--- config.mk ---
export PLATFORM = ihp-sg13g2
export DESIGN_NAME = mesh_frame_loader_flat
export DESIGN_NICKNAME = d
export VERILOG_FILES = /design/src/rtl/mesh_sort_pkg.sv /design/src/rtl/mesh_frame_loader_if.sv /design/src/rtl/mesh_frame_loader.sv /design/src/flat_wrapper.sv
export SDC_FILE = /design/constraint.sdc
export NUM_CORES = 1
export LEC_CHECK = 0
export BUFFER_PORTS_ARGS = -buffer_cell sg13g2_buf_2
export CAP_MARGIN = 25
export CELL_PAD_IN_SITES_DETAIL_PLACEMENT = 0
export CELL_PAD_IN_SITES_GLOBAL_PLACEMENT = 1
export CORE_UTILIZATION = 30
export CTS_CLUSTER_DIAMETER = 40
export DETAILED_ROUTE_END_ITERATION = 7
export PLACE_DENSITY = 0.67
export SLEW_MARGIN = 30
export SYNTH_ARGS = -nofsm -noshare
export SYNTH_HDL_FRONTEND = slang
export SYNTH_SLANG_ARGS = --single-unit
--- constraint.sdc ---
create_clock -name clk -period 9.1 [get_ports clk]
set_clock_uncertainty 0.2 [all_clocks]
set_input_delay 0.455 -clock clk [delete_from_list [all_inputs] [get_ports clk]]
set_output_delay 0.455 -clock clk [all_outputs]
set_load 0.01 [all_outputs]
--- src/rtl/mesh_sort_pkg.sv ---
// Constants and state encodings shared by the mesh frame loader and the
// downstream mesh sorter.
package mesh_sort_pkg;

    localparam int MESH_N        = 4;
    localparam int MESH_WIDTH    = 8;
    localparam int FRAME_COUNT_W = 16;

    typedef enum logic {
        FILL = 1'b0,
        HOLD = 1'b1
    } loader_state_e;

endpackage

--- src/rtl/mesh_frame_loader_if.sv ---
// Element stream in, assembled frame out: the bus between source, loader and sorter.
// The slave modport is the loader's view; master is the surrounding environment.
interface mesh_frame_loader_if import mesh_sort_pkg::*; #(
    parameter int N     = MESH_N,
    parameter int WIDTH = MESH_WIDTH
) ();

    logic                     in_valid;
    logic                     in_ready;
    logic [WIDTH-1:0]         in_data;
    logic                     in_last;
    logic [N*N*WIDTH-1:0]     matrix_out;
    logic                     out_valid;
    logic                     out_ready;
    logic                     frame_err;
    logic [FRAME_COUNT_W-1:0] frame_count;

    modport master (
        output in_valid, in_data, in_last, out_ready,
        input  in_ready, matrix_out, out_valid, frame_err, frame_count
    );

    modport slave (
        input  in_valid, in_data, in_last, out_ready,
        output in_ready, matrix_out, out_valid, frame_err, frame_count
    );

endinterface

--- src/rtl/mesh_frame_loader.sv ---
// Collects N*N streamed elements row-major into one frame, holds it until the
// sorter takes it, and flags frames whose in_last marker is misplaced.
module mesh_frame_loader import mesh_sort_pkg::*; #(
    parameter int N     = MESH_N,
    parameter int WIDTH = MESH_WIDTH
) (
    input  logic                clk,
    input  logic                reset,
    mesh_frame_loader_if.slave  bus
);

    localparam int SLOTS = N * N;
    localparam int IDX_W = $clog2(SLOTS);
    localparam logic [IDX_W-1:0] LAST_IDX = IDX_W'(SLOTS - 1);

    loader_state_e            state_q, state_d;
    logic [IDX_W-1:0]         idx_q, idx_d;
    logic [SLOTS*WIDTH-1:0]   matrix_q, matrix_d;
    logic                     frame_err_q, frame_err_d;
    logic [FRAME_COUNT_W-1:0] frame_count_q, frame_count_d;
    logic                     accept;

    // Ready depends only on registered state, so there is no input-to-ready path.
    assign bus.in_ready    = (state_q == FILL);
    assign bus.out_valid   = (state_q == HOLD);
    assign bus.matrix_out  = matrix_q;
    assign bus.frame_err   = frame_err_q;
    assign bus.frame_count = frame_count_q;
    assign accept          = bus.in_valid && (state_q == FILL);

    always_comb begin
        state_d       = state_q;
        idx_d         = idx_q;
        matrix_d      = matrix_q;
        frame_err_d   = 1'b0;
        frame_count_d = frame_count_q;
        unique case (state_q)
            FILL: begin
                if (accept) begin
                    for (int s = 0; s < SLOTS; s++) begin
                        if (idx_q == IDX_W'(s)) begin
                            matrix_d[s*WIDTH +: WIDTH] = bus.in_data;
                        end
                    end
                    // A missing last still completes the frame; an early last drops it.
                    if (idx_q == LAST_IDX) begin
                        state_d     = HOLD;
                        idx_d       = '0;
                        frame_err_d = !bus.in_last;
                    end else if (bus.in_last) begin
                        idx_d       = '0;
                        frame_err_d = 1'b1;
                    end else begin
                        idx_d = idx_q + IDX_W'(1);
                    end
                end
            end
            HOLD: begin
                if (bus.out_ready) begin
                    state_d       = FILL;
                    idx_d         = '0;
                    frame_count_d = frame_count_q + FRAME_COUNT_W'(1);
                end
            end
            default: state_d = FILL;
        endcase
    end

    always_ff @(posedge clk or posedge reset) begin
        if (reset) begin
            state_q       <= FILL;
            idx_q         <= '0;
            matrix_q      <= '0;
            frame_err_q   <= 1'b0;
            frame_count_q <= '0;
        end else begin
            state_q       <= state_d;
            idx_q         <= idx_d;
            matrix_q      <= matrix_d;
            frame_err_q   <= frame_err_d;
            frame_count_q <= frame_count_d;
        end
    end

endmodule
--- src/flat_wrapper.sv ---
// flat-port wrapper written by rule: the top's interface ports become plain ports
module mesh_frame_loader_flat import mesh_sort_pkg::*;
#(
    parameter int N     = MESH_N,
    parameter int WIDTH = MESH_WIDTH
)
  (clk, reset, bus_in_valid, bus_in_data, bus_in_last, bus_out_ready, bus_in_ready, bus_matrix_out, bus_out_valid, bus_frame_err, bus_frame_count);
  mesh_frame_loader_if #(.N(N), .WIDTH(WIDTH)) bus_i ();
  input  logic clk;
  input  logic reset;
  input wire logic [$bits(bus_i.in_valid)-1:0] bus_in_valid;
  input wire logic [$bits(bus_i.in_data)-1:0] bus_in_data;
  input wire logic [$bits(bus_i.in_last)-1:0] bus_in_last;
  input wire logic [$bits(bus_i.out_ready)-1:0] bus_out_ready;
  output wire logic [$bits(bus_i.in_ready)-1:0] bus_in_ready;
  output wire logic [$bits(bus_i.matrix_out)-1:0] bus_matrix_out;
  output wire logic [$bits(bus_i.out_valid)-1:0] bus_out_valid;
  output wire logic [$bits(bus_i.frame_err)-1:0] bus_frame_err;
  output wire logic [$bits(bus_i.frame_count)-1:0] bus_frame_count;
  assign bus_i.in_valid = bus_in_valid;
  assign bus_i.in_data = bus_in_data;
  assign bus_i.in_last = bus_in_last;
  assign bus_i.out_ready = bus_out_ready;
  assign bus_in_ready = bus_i.in_ready;
  assign bus_matrix_out = bus_i.matrix_out;
  assign bus_out_valid = bus_i.out_valid;
  assign bus_frame_err = bus_i.frame_err;
  assign bus_frame_count = bus_i.frame_count;
  mesh_frame_loader #(.N(N), .WIDTH(WIDTH)) u_core (.clk(clk), .reset(reset), .bus(bus_i));
endmodule
--- ihp-sg13g2_excerpts/config.mk ---
# Excerpt of ihp-sg13g2/config.mk
# A value set with ?= is a default, which the design's own settings replace.
export DONT_USE_CELLS += \
sg13g2_lgcp_1 \
sg13g2_sighold \
sg13g2_slgcp_1 \
sg13g2_dfrbp_2
export MIN_ROUTING_LAYER    ?= Metal2
export MAX_ROUTING_LAYER    ?= Metal5
--- ihp-sg13g2_excerpts/tech.lef ---
# Excerpt of ihp-sg13g2/lef/sg13g2_tech.lef
LAYER Metal2
  TYPE ROUTING ;
  DIRECTION VERTICAL ;
  PITCH 0.48 ;
  WIDTH 0.20 ;
END Metal2
LAYER Metal3
  TYPE ROUTING ;
  DIRECTION HORIZONTAL ;
  PITCH 0.42 ;
  WIDTH 0.20 ;
END Metal3
LAYER Metal4
  TYPE ROUTING ;
  DIRECTION VERTICAL ;
  PITCH 0.48 ;
  WIDTH 0.20 ;
END Metal4
LAYER Metal5
  TYPE ROUTING ;
  DIRECTION HORIZONTAL ;
  PITCH 0.42 ;
  WIDTH 0.20 ;
END Metal5
# Excerpt of ihp-sg13g2/lef/sg13g2_stdcell.lef
SITE CoreSite
  CLASS CORE ;
  SIZE 0.48 BY 3.78 ;
END CoreSite
--- ihp-sg13g2_excerpts/setRC.tcl ---
# Excerpt of ihp-sg13g2/setRC.tcl
# kohm/um and pF/um, for estimates until the routed wires are extracted.
set_layer_rc -layer Metal2 -resistance 2.53519E-03 -capacitance 1.69121E-04
set_layer_rc -layer Metal3 -resistance 1.54329E-03 -capacitance 1.82832E-04
set_layer_rc -layer Metal4 -resistance 6.31424E-04 -capacitance 1.66454E-04
set_layer_rc -layer Metal5 -resistance 6.84051E-04 -capacitance 8.57431E-05
set_wire_rc -signal -resistance 2.07259E-03 -capacitance 1.73072E-04
set_wire_rc -clock -resistance 2.48603E-03 -capacitance 1.44812E-04
--- ihp-sg13g2_excerpts/cells.lib ---
/* An excerpt, not the whole library; the values are those that the flow read. It holds, for a
   selection of cell families, the type with the most total area after synthesis of the first run.
   It also covers part of the worst setup path after synthesis of the first run. Delay tables are
   given for some arcs of that path, cut to the rows and columns near its slews and loads. Where
   several tables fit an arc's edges, the slowest sets its delay; tables that set no delay on this
   path are left out. Other cells, attributes and tables are omitted. */
/* ihp-sg13g2/lib/sg13g2_stdcell_typ_1p20V_25C.lib */
library (sg13g2_stdcell_typ_1p20V_25C) {
  delay_model : table_lookup;
  capacitive_load_unit (1,pf);
  leakage_power_unit : "1pW";
  time_unit : "1ns";
  voltage_unit : "1V";
  nom_temperature : 25;
  nom_voltage : 1.2;
  operating_conditions (sg13g2_stdcell_typ_1p20V_25C) {
    process : 1;
    temperature : 25;
    voltage : 1.2;
  }
  lu_table_template (TIMING_DELAY_7x7ds1) {
    variable_1 : input_net_transition;
    variable_2 : total_output_net_capacitance;
  }
  cell (sg13g2_buf_4) {
    area : 14.5152;
    pin (X) {
      direction : "output";
      function : "A";
      timing () {
        related_pin : "A";
        timing_sense : positive_unate;
        timing_type : combinational;
        cell_rise (TIMING_DELAY_7x7ds1) {
          index_1 ("0.0186, 0.0966");
          index_2 ("0.001, 0.0936");
          values ( \
            "0.0708627, 0.146472", \
            "0.112562, 0.189354" \
          );
        }
      }
    }
    pin (A) {
      direction : "input";
      capacitance : 0.00370215;
      rise_capacitance : 0.0038592;
      fall_capacitance : 0.00354511;
    }
  }
  cell (sg13g2_dfrbpq_1) {
    area : 48.9888;
    cell_leakage_power : 510.516;
    pin (Q) {
      direction : "output";
      function : "IQ";
    }
    pin (CLK) {
      direction : "input";
      capacitance : 0.00276968;
      rise_capacitance : 0.00296935;
      fall_capacitance : 0.00253673;
    }
    pin (D) {
      direction : "input";
      capacitance : 0.00141962;
      rise_capacitance : 0.00140953;
      fall_capacitance : 0.00142972;
    }
    pin (RESET_B) {
      direction : "input";
      capacitance : 0.00508666;
      rise_capacitance : 0.00509659;
      fall_capacitance : 0.00507838;
    }
    ff (IQ,IQN) {
      clear : "RESET_B'";
      clocked_on : "CLK";
      next_state : "D";
    }
  }
  cell (sg13g2_mux2_1) {
    area : 18.144;
    cell_leakage_power : 246.339;
    pin (X) {
      direction : "output";
      function : "(!S*A0)+(S*A1)";
      timing () {
        related_pin : "S";
        timing_sense : negative_unate;
        timing_type : combinational;
        when : "(A0 * !A1)";
        cell_fall (TIMING_DELAY_7x7ds1) {
          index_1 ("0.0186, 0.0966");
          index_2 ("0.001, 0.0234, 0.039");
          values ( \
            "0.138607, 0.204684, 0.240811", \
            "0.171992, 0.237997, 0.274246" \
          );
        }
      }
    }
    pin (A0) {
      direction : "input";
      capacitance : 0.00278055;
      rise_capacitance : 0.00282301;
      fall_capacitance : 0.00273808;
    }
    pin (A1) {
      direction : "input";
      capacitance : 0.00288461;
      rise_capacitance : 0.0029269;
      fall_capacitance : 0.00284232;
    }
    pin (S) {
      direction : "input";
      capacitance : 0.00505031;
      rise_capacitance : 0.00509659;
      fall_capacitance : 0.00500403;
    }
  }
  cell (sg13g2_nand3b_1) {
    area : 12.7008;
    pin (Y) {
      direction : "output";
      function : "!(!A_N*B*C)";
      timing () {
        related_pin : "B";
        timing_sense : negative_unate;
        timing_type : combinational;
        cell_fall (TIMING_DELAY_7x7ds1) {
          index_1 ("0.0186, 0.0966, 0.174");
          index_2 ("0.001, 0.0234");
          values ( \
            "0.0562315, 0.19242", \
            "0.0810279, 0.225939", \
            "0.0980159, 0.25704" \
          );
        }
      }
    }
    pin (A_N) {
      direction : "input";
      capacitance : 0.00222256;
      rise_capacitance : 0.00225252;
      fall_capacitance : 0.00219259;
    }
    pin (B) {
      direction : "input";
      capacitance : 0.00297309;
      rise_capacitance : 0.00307879;
      fall_capacitance : 0.00286738;
    }
    pin (C) {
      direction : "input";
      capacitance : 0.00298984;
      rise_capacitance : 0.00311115;
      fall_capacitance : 0.00286853;
    }
  }
  cell (sg13g2_nor3_1) {
    area : 9.072;
    pin (Y) {
      direction : "output";
      function : "!(A+B+C)";
      timing () {
        related_pin : "C";
        timing_sense : negative_unate;
        timing_type : combinational;
        cell_rise (TIMING_DELAY_7x7ds1) {
          index_1 ("0.0186, 0.0966, 0.174");
          index_2 ("0.001, 0.0234, 0.039");
          values ( \
            "0.05497, 0.255903, 0.392517", \
            "0.079928, 0.28532, 0.42247", \
            "0.0963977, 0.315647, 0.452484" \
          );
        }
      }
    }
    pin (A) {
      direction : "input";
      capacitance : 0.00301098;
      rise_capacitance : 0.00297013;
      fall_capacitance : 0.00305182;
    }
    pin (B) {
      direction : "input";
      capacitance : 0.00302226;
      rise_capacitance : 0.00301265;
      fall_capacitance : 0.00303188;
    }
    pin (C) {
      direction : "input";
      capacitance : 0.00289876;
      rise_capacitance : 0.00297618;
      fall_capacitance : 0.00282134;
    }
  }
  cell (sg13g2_or2_1) {
    area : 9.072;
    pin (X) {
      direction : "output";
      function : "(A+B)";
      timing () {
        related_pin : "B";
        timing_sense : positive_unate;
        timing_type : combinational;
        cell_fall (TIMING_DELAY_7x7ds1) {
          index_1 ("0.0186, 0.0966, 0.174");
          index_2 ("0.001, 0.0234, 0.039");
          values ( \
            "0.0860163, 0.150795, 0.186651", \
            "0.117977, 0.183621, 0.219802", \
            "0.140645, 0.207804, 0.244218" \
          );
        }
      }
    }
    pin (A) {
      direction : "input";
      capacitance : 0.00246875;
      rise_capacitance : 0.0024593;
      fall_capacitance : 0.00247819;
    }
    pin (B) {
      direction : "input";
      capacitance : 0.00229712;
      rise_capacitance : 0.00234896;
      fall_capacitance : 0.00224527;
    }
  }
  cell (sg13g2_xnor2_1) {
    area : 14.5152;
    cell_leakage_power : 194.767;
    pin (Y) {
      direction : "output";
      function : "!(A^B)";
    }
    pin (A) {
      direction : "input";
      capacitance : 0.00562179;
      rise_capacitance : 0.00565498;
      fall_capacitance : 0.0055886;
    }
    pin (B) {
      direction : "input";
      capacitance : 0.00508831;
      rise_capacitance : 0.00510961;
      fall_capacitance : 0.00506701;
    }
  }
}
Use of the excerpt's cells after synthesis of the first run

Cells by type:

| cell type                     | number | area (um^2) |
|---|---|---|
| dfrbpq_1                      | 150    | 7348.3 |
| mux2_1                        | 129    | 2340.6 |
| xnor2_1                       | 13     | 188.7 |
| buf_4                         | 11     | 159.7 |
| nor3_1                        | 3      | 27.2 |
| or2_1                         | 3      | 27.2 |
| nand3b_1                      | 1      | 12.7 |
| types not in the excerpt (17) | 102    | 956.1 |
| total                         | 412    | 11060.5 |

Worst setup path after synthesis of the first run, arc by arc

Ideal clock, no wire load.

Path type: input to register
Input arrival: 0.4550 ns

Arc by arc:

| cell type | pins | edge in and out | slew at the input (ns) | fanout | load (pF) | arc delay (ns) | output arrival (ns) |
|---|---|---|---|---|---|---|---|
| buf_4     | A->X | rise->rise      | 0.0000                 | 7      | 0.0207    | 0.0769         | 0.5319 |
| nand3b_1  | B->Y | rise->fall      | 0.0371                 | 3      | 0.0081    | 0.1061         | 0.6380 |
| or2_1     | B->X | fall->fall      | 0.0947                 | 4      | 0.0116    | 0.1482         | 0.7862 |
| nor3_1    | C->Y | fall->rise      | 0.0538                 | 1      | 0.0039    | 0.0921         | 0.8783 |
| buf_4     | A->X | rise->rise      | 0.0927                 | 8      | 0.0408    | 0.1434         | 1.0218 |
| mux2_1    | S->X | rise->fall      | 0.0590                 | 1      | 0.0014    | 0.1572         | 1.1789 |

Arrival: 1.1789 ns
Required time: 8.7777 ns
Slack: 7.5988 ns

==> results.tsv, run 1 <==
stage	metric	value	unit
die	core region area	0.0362	mm²
route	WL Metal2	12300	µm
timing	endpoints failing hold	0	
timing	period utilization	19.0	%
timing	final setup vio count	0	
timing	Final Critical Period	1.73	ns
synthesis	Synth cell types	24	
die	Starting Density	30.6	%
route	Metal4 WL	32	µm
synthesis	post-synthesis cell count	412	
synthesis	top cells by area, synth	dfrbpq_1 (66%), mux2_1 (21%), xnor2_1 (1.7%)	
worst_setup_path	most frequent CP cell	nor2b_1	
power_and_ir_drop	Worst VDD drop	1180	µV
worst_setup_path	crit-path cells	buf_1, nor2b_1, nor2b_1, mux2_1	
hold_path	Worst Hold Class	reg -> reg	
synthesis	Ys Warns	1	
clocking	post-CTS sizing	0	
die	die area	0.0515	mm²
flow_run	number of max-cap violations	0	
synthesis	Syn Area/Cell	26.8	µm²
clocking	CTS Buffer Depth	3	
clocking	CTS Hold Bufs	0	
cells_and_area	Finished Layout Cells	634	
worst_setup_path	crit start category	register	
worst_setup_path	crit path capture	u_core.bus.matrix_out[107]$_DFFE_PP0P_	
die	die width	227	µm
grt	total track usage	6.40	%
synthesis	register bit total from synthesis	150	
power_and_ir_drop	sequential power share	53.2	%
power_and_ir_drop	Switching Share	18.6	%
worst_setup_path	Reg2Reg Capture Point	u_core.bus.matrix_out[107]$_DFFE_PP0P_	
power_and_ir_drop	Comb pwr share	12.0	%
synthesis	Synth top area share	66.4	%
clocking	Num CTS Buffers	49	
synthesis	Synth Net Count	425	
route	Post-route DRC	0	
worst_setup_path	WS Path Type	reg -> reg	
power_and_ir_drop	PD cells	156	mW/mm²
die	IO Pins	160	
worst_setup_path	R2R depth	4	
placement	GPL Wtd Cong	0.553	
worst_setup_path	worst r2r src	u_core.idx_q[0]$_DFFE_PP0P_	
route	remaining antenna violation count after routing	0	
die	FP Rows	50	
grt	initial antenna violation count	0	
grt	vias in the first global route	4315	
worst_setup_path	CP max stage delay	0.52	ns
worst_setup_path	WP data arrival	1.78	ns
run_status	status	finished with violations	
worst_setup_path	buffers plus inverters on the worst setup path	1	
power_and_ir_drop	Leak	1500	nW
cells_and_area	Diodes inserted	0	
timing	Worst Tran Pin Value	0.757	ns
worst_setup_path	Top Family by Delay on Critical Path	simple AND/OR/NAND/NOR gates	
die	# Taps	0	
route	drt initial violations	178	
worst_setup_path	r2r setup slk	7.37	ns
route	Via density	5.87	
cells_and_area	Final nets	639	
grt	global-route wire length before repair	36100	µm
worst_setup_path	cell count along the critical path	4	
timing	Achievable Freq	578	MHz
worst_setup_path	Worst Path Required	9.15	ns
worst_setup_path	CP max stage cell	nor2b_1	
power_and_ir_drop	P_sw	0.402	mW
synthesis	Syn Std Cell Area	0.0111	mm²
worst_setup_path	CP startpoint	u_core.idx_q[0]$_DFFE_PP0P_	
timing	Final Max Slew Viols	0	
die	die height	227	µm
synthesis	Post-synth top flop	dfrbpq_1	
power_and_ir_drop	Clk pwr share	34.8	%
run_status	failing checks	fanout limit	
grt	total congestion overflow	0	
route	1st-pass router iterations	4	
synthesis	most common cell in the synthesized netlist	dfrbpq_1	
clocking	clk slew on worst S/H paths	0.03	ns
placement	DP Cell Count	575	
power_and_ir_drop	internal power	1.76	mW
clocking	clk root buf	buf_8	
worst_setup_path	crit path capture type	register	
route	Metal3 WL	12000	µm
route	Final Routed Wirelength	24400	µm
clocking	post-CTS setup buffers	0	
clocking	clk sinks	150	
timing	relative slew slack	69.8	%
timing	setup_tns	0	ns
clocking	CTS H-Tree Depth	5	
clocking	worst skew pair latency	0.36	ns
clocking	CTS tree	built	
placement	Detail Placement HPWL	18700	µm
route	via count	3720	
placement	IO Port Bufs	159	
route	WL/cell	38.5	µm
cells_and_area	Area Growth Syn to Fin	26.0	%
synthesis	cell taking the most area after synthesis	dfrbpq_1	
timing	max-fanout violation count	1	
cells_and_area	layout cell share with drive strength beyond 1	33.4	%
timing	RSZ-0062 raised after global routing	false	
worst_setup_path	crit path max fanout	8	
grt	largest net degree at the start of global routing	17	
synthesis	sequential share of the synthesized area	66.4	%
synthesis	list of most frequent post-synthesis cells	dfrbpq_1 (150), mux2_1 (129), buf_1 (17)	
[stage by stage]
stage | power [mW] | util [%] | instance area [µm²] | setup WS [ns] | hold slack (ns)
after floorplan | 1.28 | - | 11100 | 5.68 | 0.0856
final | 2.17 | 38.5 | 13900 | 7.37 | 0.0835
after global routing | 2.25 | 38.5 | 13900 | 7.20 | 0.0669
after detailed placement | 1.43 | 34.2 | 12400 | 7.14 | 0.0821
after global placement | 1.42 | 34.2 | 12400 | 7.15 | 0.0760
after CTS | 2.19 | 38.5 | 13900 | 7.35 | 0.0802
[area by class of cell]
| type | instances | area (µm²) |
|---|---|---|
| fillers | 2159 | 22300 |
| flip-flops and latches | 150 | 7350 |
| multi-input cells | 215 | 3230 |
| repair buffers | 203 | 1760 |
| clock buffers | 49 | 1500 |
| clock inverters | 10 | 54.4 |
| inverters | 7 | 38.1 |
[metal layers]
metal   global-route usage, %  share of wire [%]  vias up
Metal5                      0                  0        -
Metal4                      0               0.13        0
Metal3                   11.2                 49       12
Metal2                   14.6                 51     1743
Metal1                      -                  -     1965
[cells by family (layout without fill, tap and decap cells)]
kind of cell	count (synthesis)	count (layout)	share of synthesized area, %
mux	129	129	21.2
compound gates	9	9	0.786
xor+xnor	17	17	2.23
simple gates	60	60	5.04
flops	150	150	66.4
buf+inv	47	269	4.35
[worst min-delay path by stage]
stage / start / to / slack [ns] / depth (start not counted)
3_5_place_dp: u_core.bus.frame_count[15]$_DFFE_PP0P_ / u_core.bus.frame_count[15]$_DFFE_PP0P_ / 0.08 / 1
4_1_cts: bus_out_ready / u_core.bus.frame_count[1]$_DFFE_PP0P_ / 0.08 / 3
5_1_grt: bus_in_data[4] / u_core.bus.matrix_out[100]$_DFFE_PP0P_ / 0.07 / 2
3_3_place_gp: u_core.bus.frame_count[15]$_DFFE_PP0P_ / u_core.bus.frame_count[15]$_DFFE_PP0P_ / 0.08 / 1
2_1_floorplan: u_core.bus.frame_count[15]$_DFFE_PP0P_ / u_core.bus.frame_count[15]$_DFFE_PP0P_ / 0.09 / 1
6_report: u_core.bus.frame_count[15]$_DFFE_PP0P_ / u_core.bus.frame_count[15]$_DFFE_PP0P_ / 0.08 / 1
[power groups by stage]
stage / registers [mW] / logic [mW] / clock network, mW
2_1_floorplan: 1.17 / 0.104 / 0
3_3_place_gp: 1.16 / 0.263 / 0
3_5_place_dp: 1.16 / 0.266 / 0
4_1_cts: 1.16 / 0.267 / 0.763
5_1_grt: 1.17 / 0.283 / 0.796
6_report: 1.15 / 0.260 / 0.755
[state kept, by name, summed over array words and instances (netlist names)]
register	cells
u_core.idx_q	4
u_core.bus.frame_err	1
u_core.bus.matrix_out	128
u_core.bus.frame_count	16
u_core.bus.out_valid	1
[layout by cell type (no fill, tap or decap), types with 3 or more instances in the layout]
cell type and instances:
a22oi_1 3, and2_1 12, buf_1 44, buf_16 16, buf_2 159, buf_8 33, dfrbpq_1 150, inv_1 17
mux2_1 129, nand2_1 10, nand3_1 6, nand4_1 6, nor2_1 10, nor2b_1 4, nor3_1 3, nor3_2 3
o21ai_1 6, or2_1 3, xnor2_1 13, xor2_1 4
Power figures use the tool's default switching activity.
==> inputs of run 2 (changes only) <==
- clock period: 9.1 -> 1.69 ns (I/O delays scaled with it)
==> results.tsv, run 2 (synthesized netlist as in run 1, its figures left out) <==
stage	metric	value	unit
worst_setup_path	WS Path Type	reg -> reg	
worst_setup_path	crit start category	register	
worst_setup_path	crit path max fanout	8	
worst_setup_path	r2r setup slk	0.18	ns
clocking	clk sinks	150	
cells_and_area	max FFs per register	128	
worst_setup_path	Worst Path Required	1.74	ns
cells_and_area	Final nets	663	
grt	largest net degree at the start of global routing	17	
clocking	CTS tree	built	
timing	relative slew slack	87.5	%
run_status	status	finished with violations	
grt	initial antenna violation count	0	
cells_and_area	commonest non-fill, non-tap cell in the layout	buf_2	
clocking	post-CTS sizing	0	
clocking	post-CTS setup buffers	0	
timing	Final Max Slew Viols	0	
route	WL/cell	38.1	µm
run_status	failing checks	fanout limit	
power_and_ir_drop	Leak	1480	nW
worst_setup_path	most frequent CP cell	o21ai_1	
timing	setup_tns	0	ns
route	via count	3907	
die	FP Rows	50	
grt	global-route wire length before repair	36800	µm
route	Final Routed Wirelength	25100	µm
grt	vias in the first global route	4480	
die	# Taps	0	
route	Metal3 WL	12200	µm
timing	Final Critical Period	1.51	ns
cells_and_area	most frequent cells in the layout	buf_2 (166), dfrbpq_1 (150), mux2_1 (129), buf_1 (47), buf_8 (34)	
timing	Worst Tran Pin Value	0.313	ns
worst_setup_path	CP max stage delay	0.38	ns
timing	WHS	0.0890	ns
worst_setup_path	crit path capture type	register	
worst_setup_path	buffers plus inverters on the worst setup path	3	
route	remaining antenna violation count after routing	0	
timing	Achievable Freq	664	MHz
timing	max-fanout violation count	1	
timing	final setup vio count	0	
flow_run	number of max-cap violations	0	
route	1st-pass router iterations	4	
timing	period utilization	89.1	%
route	Post-route DRC	0	
cells_and_area	layout cell share with drive strength beyond 1	33.6	%
clocking	Num CTS Buffers	49	
cells_and_area	Diodes inserted	0	
timing	RSZ-0062 raised after global routing	false	
worst_setup_path	crit-path cells	buf_1, inv_1, nor2_1, o21ai_1, o21ai_1, dlygate4sd3_1	
clocking	worst skew pair latency	0.37	ns
die	die width	227	µm
die	die area	0.0515	mm²
route	WL Metal2	12800	µm
worst_setup_path	CP max stage cell	dlygate4sd3_1	
placement	GPL Wtd Cong	0.558	
die	IO Pins	160	
timing	endpoints failing hold	0	
clocking	clk root buf	buf_8	
clocking	clk slew on worst S/H paths	0.03	ns
hold_path	Worst Hold Class	reg -> reg	
worst_setup_path	WP data arrival	1.55	ns
worst_setup_path	Top Family by Delay on Critical Path	buffers and inverters	
grt	total track usage	6.53	%
route	drt initial violations	151	
power_and_ir_drop	Worst VDD drop	13900	µV
power_and_ir_drop	Final Total Pwr	11.7	mW
placement	Detail Placement HPWL	19000	µm
grt	total congestion overflow	0	
placement	IO Port Bufs	159	
cells_and_area	Layout fillers	2161	
cells_and_area	Seq. cell area	0.00735	mm²
die	core region area	0.0362	mm²
die	Starting Density	30.6	%
cells_and_area	Area Growth Syn to Fin	29.0	%
route	Via density	5.94	
power_and_ir_drop	PD cells	822	mW/mm²
clocking	CTS Buffer Depth	3	
cells_and_area	Multi-input gate area	0.00323	mm²
die	die height	227	µm
route	Metal4 WL	93	µm
clocking	CTS H-Tree Depth	5	
## run 2: changes by cell type in the layout (fill, tap and decap cells not counted)
| cell | previous run | this run |
|---|---|---|
| dlygate4sd3_1 | 0 | 13 |
| buf_2 | 159 | 166 |
| buf_1 | 44 | 47 |
| buf_8 | 33 | 34 |
| inv_1 | 17 | 16 |
| inv_4 | 0 | 1 |
## run 2: layout make-up
class	instances	share of cell area [%]
Sequential cell	150	51.5
Multi-Input combinational cell	215	22.7
Timing Repair Buffer	227	14.6
Clock buffer	49	10.5
Clock inverter	10	0.382
Inverter	7	0.305
## run 2: final timing paths
kind | depth (start not counted) | to | start
max reg2reg | 6 | u_core.idx_q[0]$_DFFE_PP0P_ | u_core.bus.out_valid$_DFF_PP0_
max | 6 | u_core.idx_q[0]$_DFFE_PP0P_ | u_core.bus.out_valid$_DFF_PP0_
min in group asynchronous | 4 | u_core.bus.matrix_out[62]$_DFFE_PP0P_ | reset
min | 1 | u_core.bus.frame_count[3]$_DFFE_PP0P_ | u_core.bus.frame_count[3]$_DFFE_PP0P_
min reg2reg | 1 | u_core.bus.frame_count[3]$_DFFE_PP0P_ | u_core.bus.frame_count[3]$_DFFE_PP0P_
max in group asynchronous | 5 | u_core.bus.matrix_out[5]$_DFFE_PP0P_ | reset
## run 2: repair_timing
item                       CTS  global route
setup endpoints to repair    0             0
hold buffers                13             0
hold endpoints to repair   122             0
## run 2: metrics by stage
stage / instances / area (µm²) / utilization [%] / setup slack, ns
after detailed placement: 586 / 12500 / 34.5 / 0.191
after global placement: 586 / 12500 / 34.5 / 0.233
after global routing: 658 / 14300 / 39.4 / 0.0855
after CTS: 658 / 14300 / 39.4 / 0.197
after floorplan: 412 / 11100 / - / 0.355
final: 658 / 14300 / 39.4 / 0.185
## run 2: power breakdown
part,switching [mW],total [mW],internal [mW]
logic,0.635,1.45,0.811
clock network,1.25,4.08,2.82
registers,0.307,6.20,5.89
total,2.19,11.7,9.52
## run 2: per-layer routing
metal	GRT usage, %	vias to the layer above	part of all wire [%]
Metal5	0	-	0
Metal4	0	0	0.37
Metal3	11.4	31	49
Metal2	15.1	1863	51
Metal1	-	2013	-
==> inputs of run 3 (changes only) <==
--- a/config.mk
+++ b/config.mk
@@ -11,6 +11,6 @@
 export CELL_PAD_IN_SITES_GLOBAL_PLACEMENT = 1
-export CORE_UTILIZATION = 30
+export CORE_UTILIZATION = 45
 export CTS_CLUSTER_DIAMETER = 40
 export DETAILED_ROUTE_END_ITERATION = 7
-export PLACE_DENSITY = 0.67
+export PLACE_DENSITY = 0.91
 export SLEW_MARGIN = 30
--- a/constraint.sdc
+++ b/constraint.sdc
@@ -4,2 +4,2 @@
 set_output_delay 0.0845 -clock clk [all_outputs]
-set_load 0.01 [all_outputs]
+set_load 0.1 [all_outputs]
==> results.tsv, run 3 (synthesized netlist as in run 1, its figures left out) <==
stage	metric	value	unit
power_and_ir_drop	Clk pwr share	28.6	%
worst_setup_path	CP max stage delay	0.28	ns
clocking	clk sinks	150	
clocking	CTS H-Tree Depth	5	
die	die width	192	µm
clocking	Num CTS Buffers	49	
clocking	CTS Hold Bufs	13	
timing	setup_tns	0	ns
hold_path	hold wc startpoint	u_core.bus.frame_count[15]$_DFFE_PP0P_	
power_and_ir_drop	PD cells	998	mW/mm²
timing	endpoints failing hold	0	
die	Starting Density	45.6	%
timing	Final Max Slew Viols	0	
worst_setup_path	WP data arrival	1.55	ns
cells_and_area	fin util	58.6	%
hold_path	Worst Hold Class	reg -> reg	
power_and_ir_drop	Comb pwr share	27.7	%
worst_setup_path	Reg2Reg Capture Point	u_core.bus.matrix_out[120]$_DFFE_PP0P_	
route	Via density	6.01	
timing	Setup WS post-layout	0.185	ns
grt	vias in the first global route	4299	
worst_setup_path	crit start category	register	
grt	initial antenna violation count	0	
route	WL Metal2	13000	µm
route	remaining antenna violation count after routing	0	
clocking	worst skew pair latency	0.36	ns
placement	Detail Placement HPWL	17200	µm
placement	DP Cell Count	582	
clocking	clk slew on worst S/H paths	0.03	ns
worst_setup_path	R2R depth	5	
die	die height	192	µm
worst_setup_path	r2r setup slk	0.18	ns
route	Metal4 WL	134	µm
die	core region area	0.0243	mm²
route	via count	3934	
grt	largest net degree at the start of global routing	17	
placement	pre-CTS WS	0.221	ns
run_status	failing checks	fanout limit	
clocking	clk root buf	buf_8	
power_and_ir_drop	sequential power share	43.7	%
timing	max-fanout violation count	1	
power_and_ir_drop	Leak	748	nW
cells_and_area	max FFs per register	128	
worst_setup_path	crit path max fanout	8	
grt	global-route wire length before repair	34700	µm
run_status	status	finished with violations	
clocking	CTS tree	built	
timing	Worst Tran Pin Value	0.301	ns
worst_setup_path	crit-path cells	nand3b_1, or2_1, nor2_1, buf_1, mux2_1	
timing	RSZ-0062 raised after global routing	false	
cells_and_area	most frequent cells in the layout	buf_2 (161), dfrbpq_1 (149), mux2_1 (129), buf_1 (50), buf_8 (33)	
cells_and_area	Finished Layout Cells	655	
die	die area	0.0368	mm²
worst_setup_path	Top Family by Delay on Critical Path	simple AND/OR/NAND/NOR gates	
route	WL/cell	35.7	µm
route	Post-route DRC	0	
die	IO Pins	160	
grt	total congestion overflow	0	
route	top sig layer	Metal4	
grt	total track usage	8.56	%
clocking	post-CTS sizing	0	
timing	Final Critical Period	1.51	ns
cells_and_area	Final nets	659	
hold_path	Hold EP	u_core.bus.frame_count[15]$_DFFE_PP0P_	
route	Metal3 WL	10300	µm
worst_setup_path	crit path capture type	register	
placement	GPL Wtd Cong	0.526	
flow_run	number of max-cap violations	0	
cells_and_area	layout cell share with drive strength beyond 1	33.0	%
power_and_ir_drop	Worst VDD drop	13800	µV
power_and_ir_drop	P_sw	4.64	mW
cells_and_area	Area Growth Syn to Fin	28.6	%
clocking	post-CTS setup buffers	0	
worst_setup_path	CP startpoint	u_core.idx_q[3]$_DFFE_PP0P_	
die	# Taps	0	
route	Final Routed Wirelength	23400	µm
route	drt initial violations	172	
worst_setup_path	worst r2r src	u_core.idx_q[3]$_DFFE_PP0P_	
timing	Achievable Freq	664	MHz
clocking	CTS Buffer Depth	3	
placement	IO Port Bufs	159	
route	1st-pass router iterations	5	
timing	relative slew slack	88.0	%
power_and_ir_drop	Switching Share	32.7	%
timing	period utilization	89.1	%
cells_and_area	Diodes inserted	0	
worst_setup_path	WS Path Type	reg -> reg	
hold_path	Hold Path Depth	1	
worst_setup_path	CP max stage cell	dfrbpq_1	
power_and_ir_drop	internal power	9.55	mW
timing	final setup vio count	0	
cells_and_area	commonest non-fill, non-tap cell in the layout	buf_2	
die	FP Rows	41	
worst_setup_path	buffers plus inverters on the worst setup path	1	
worst_setup_path	Worst Path Required	1.73	ns
[run 3: layout make-up]
type                            count  area (µm²)
Fill cell                        1174       10000
Sequential cell                   150        7350
Multi-Input combinational cell    215        3230
Timing Repair Buffer              223        2030
Clock buffer                       50        1510
Clock inverter                     10        54.4
Inverter                            7        43.5
[run 3: layer usage]
layer	track usage, %	up-vias
Metal1	-	2012
Metal2	21.6	1886
Metal3	13.4	36
Metal4	0	0
Metal5	0	-
[run 3: power groups by stage]
stage / Clock, mW / Sequential, mW / Combinational [mW]
finish: 4.06 / 6.20 / 3.93
global route: 4.27 / 6.27 / 4.04
CTS: 4.09 / 6.21 / 3.95
detailed placement: 0 / 6.24 / 3.93
global placement: 0 / 6.22 / 3.90
floorplan: 0 / 8.77 / 0.567
[run 3: how the worst max path moves through the flow]
stage	end	slack (ns)	cells past startpoint
final	u_core.bus.matrix_out[120]$_DFFE_PP0P_	0.18	5
after global routing	u_core.bus.matrix_out[113]$_DFFE_PP0P_	0.1	5
after CTS	u_core.bus.matrix_out[120]$_DFFE_PP0P_	0.20	5
after detailed placement	u_core.bus.matrix_out[120]$_DFFE_PP0P_	0.22	5
after global placement	u_core.bus.matrix_out[112]$_DFFE_PP0P_	0.25	5
after floorplan	u_core.bus.frame_count[15]$_DFFE_PP0P_	0.10	5
[run 3: per-stage QoR]
step,cell area [µm²],power (mW),hold slack [ns]
global placement,12400,10.1,0.0737
floorplan,11100,9.34,0.00321
finish,14200,14.2,0.0885
CTS,14200,14.3,0.0691
detailed placement,12400,10.2,0.0836
global route,14200,14.6,0.0819
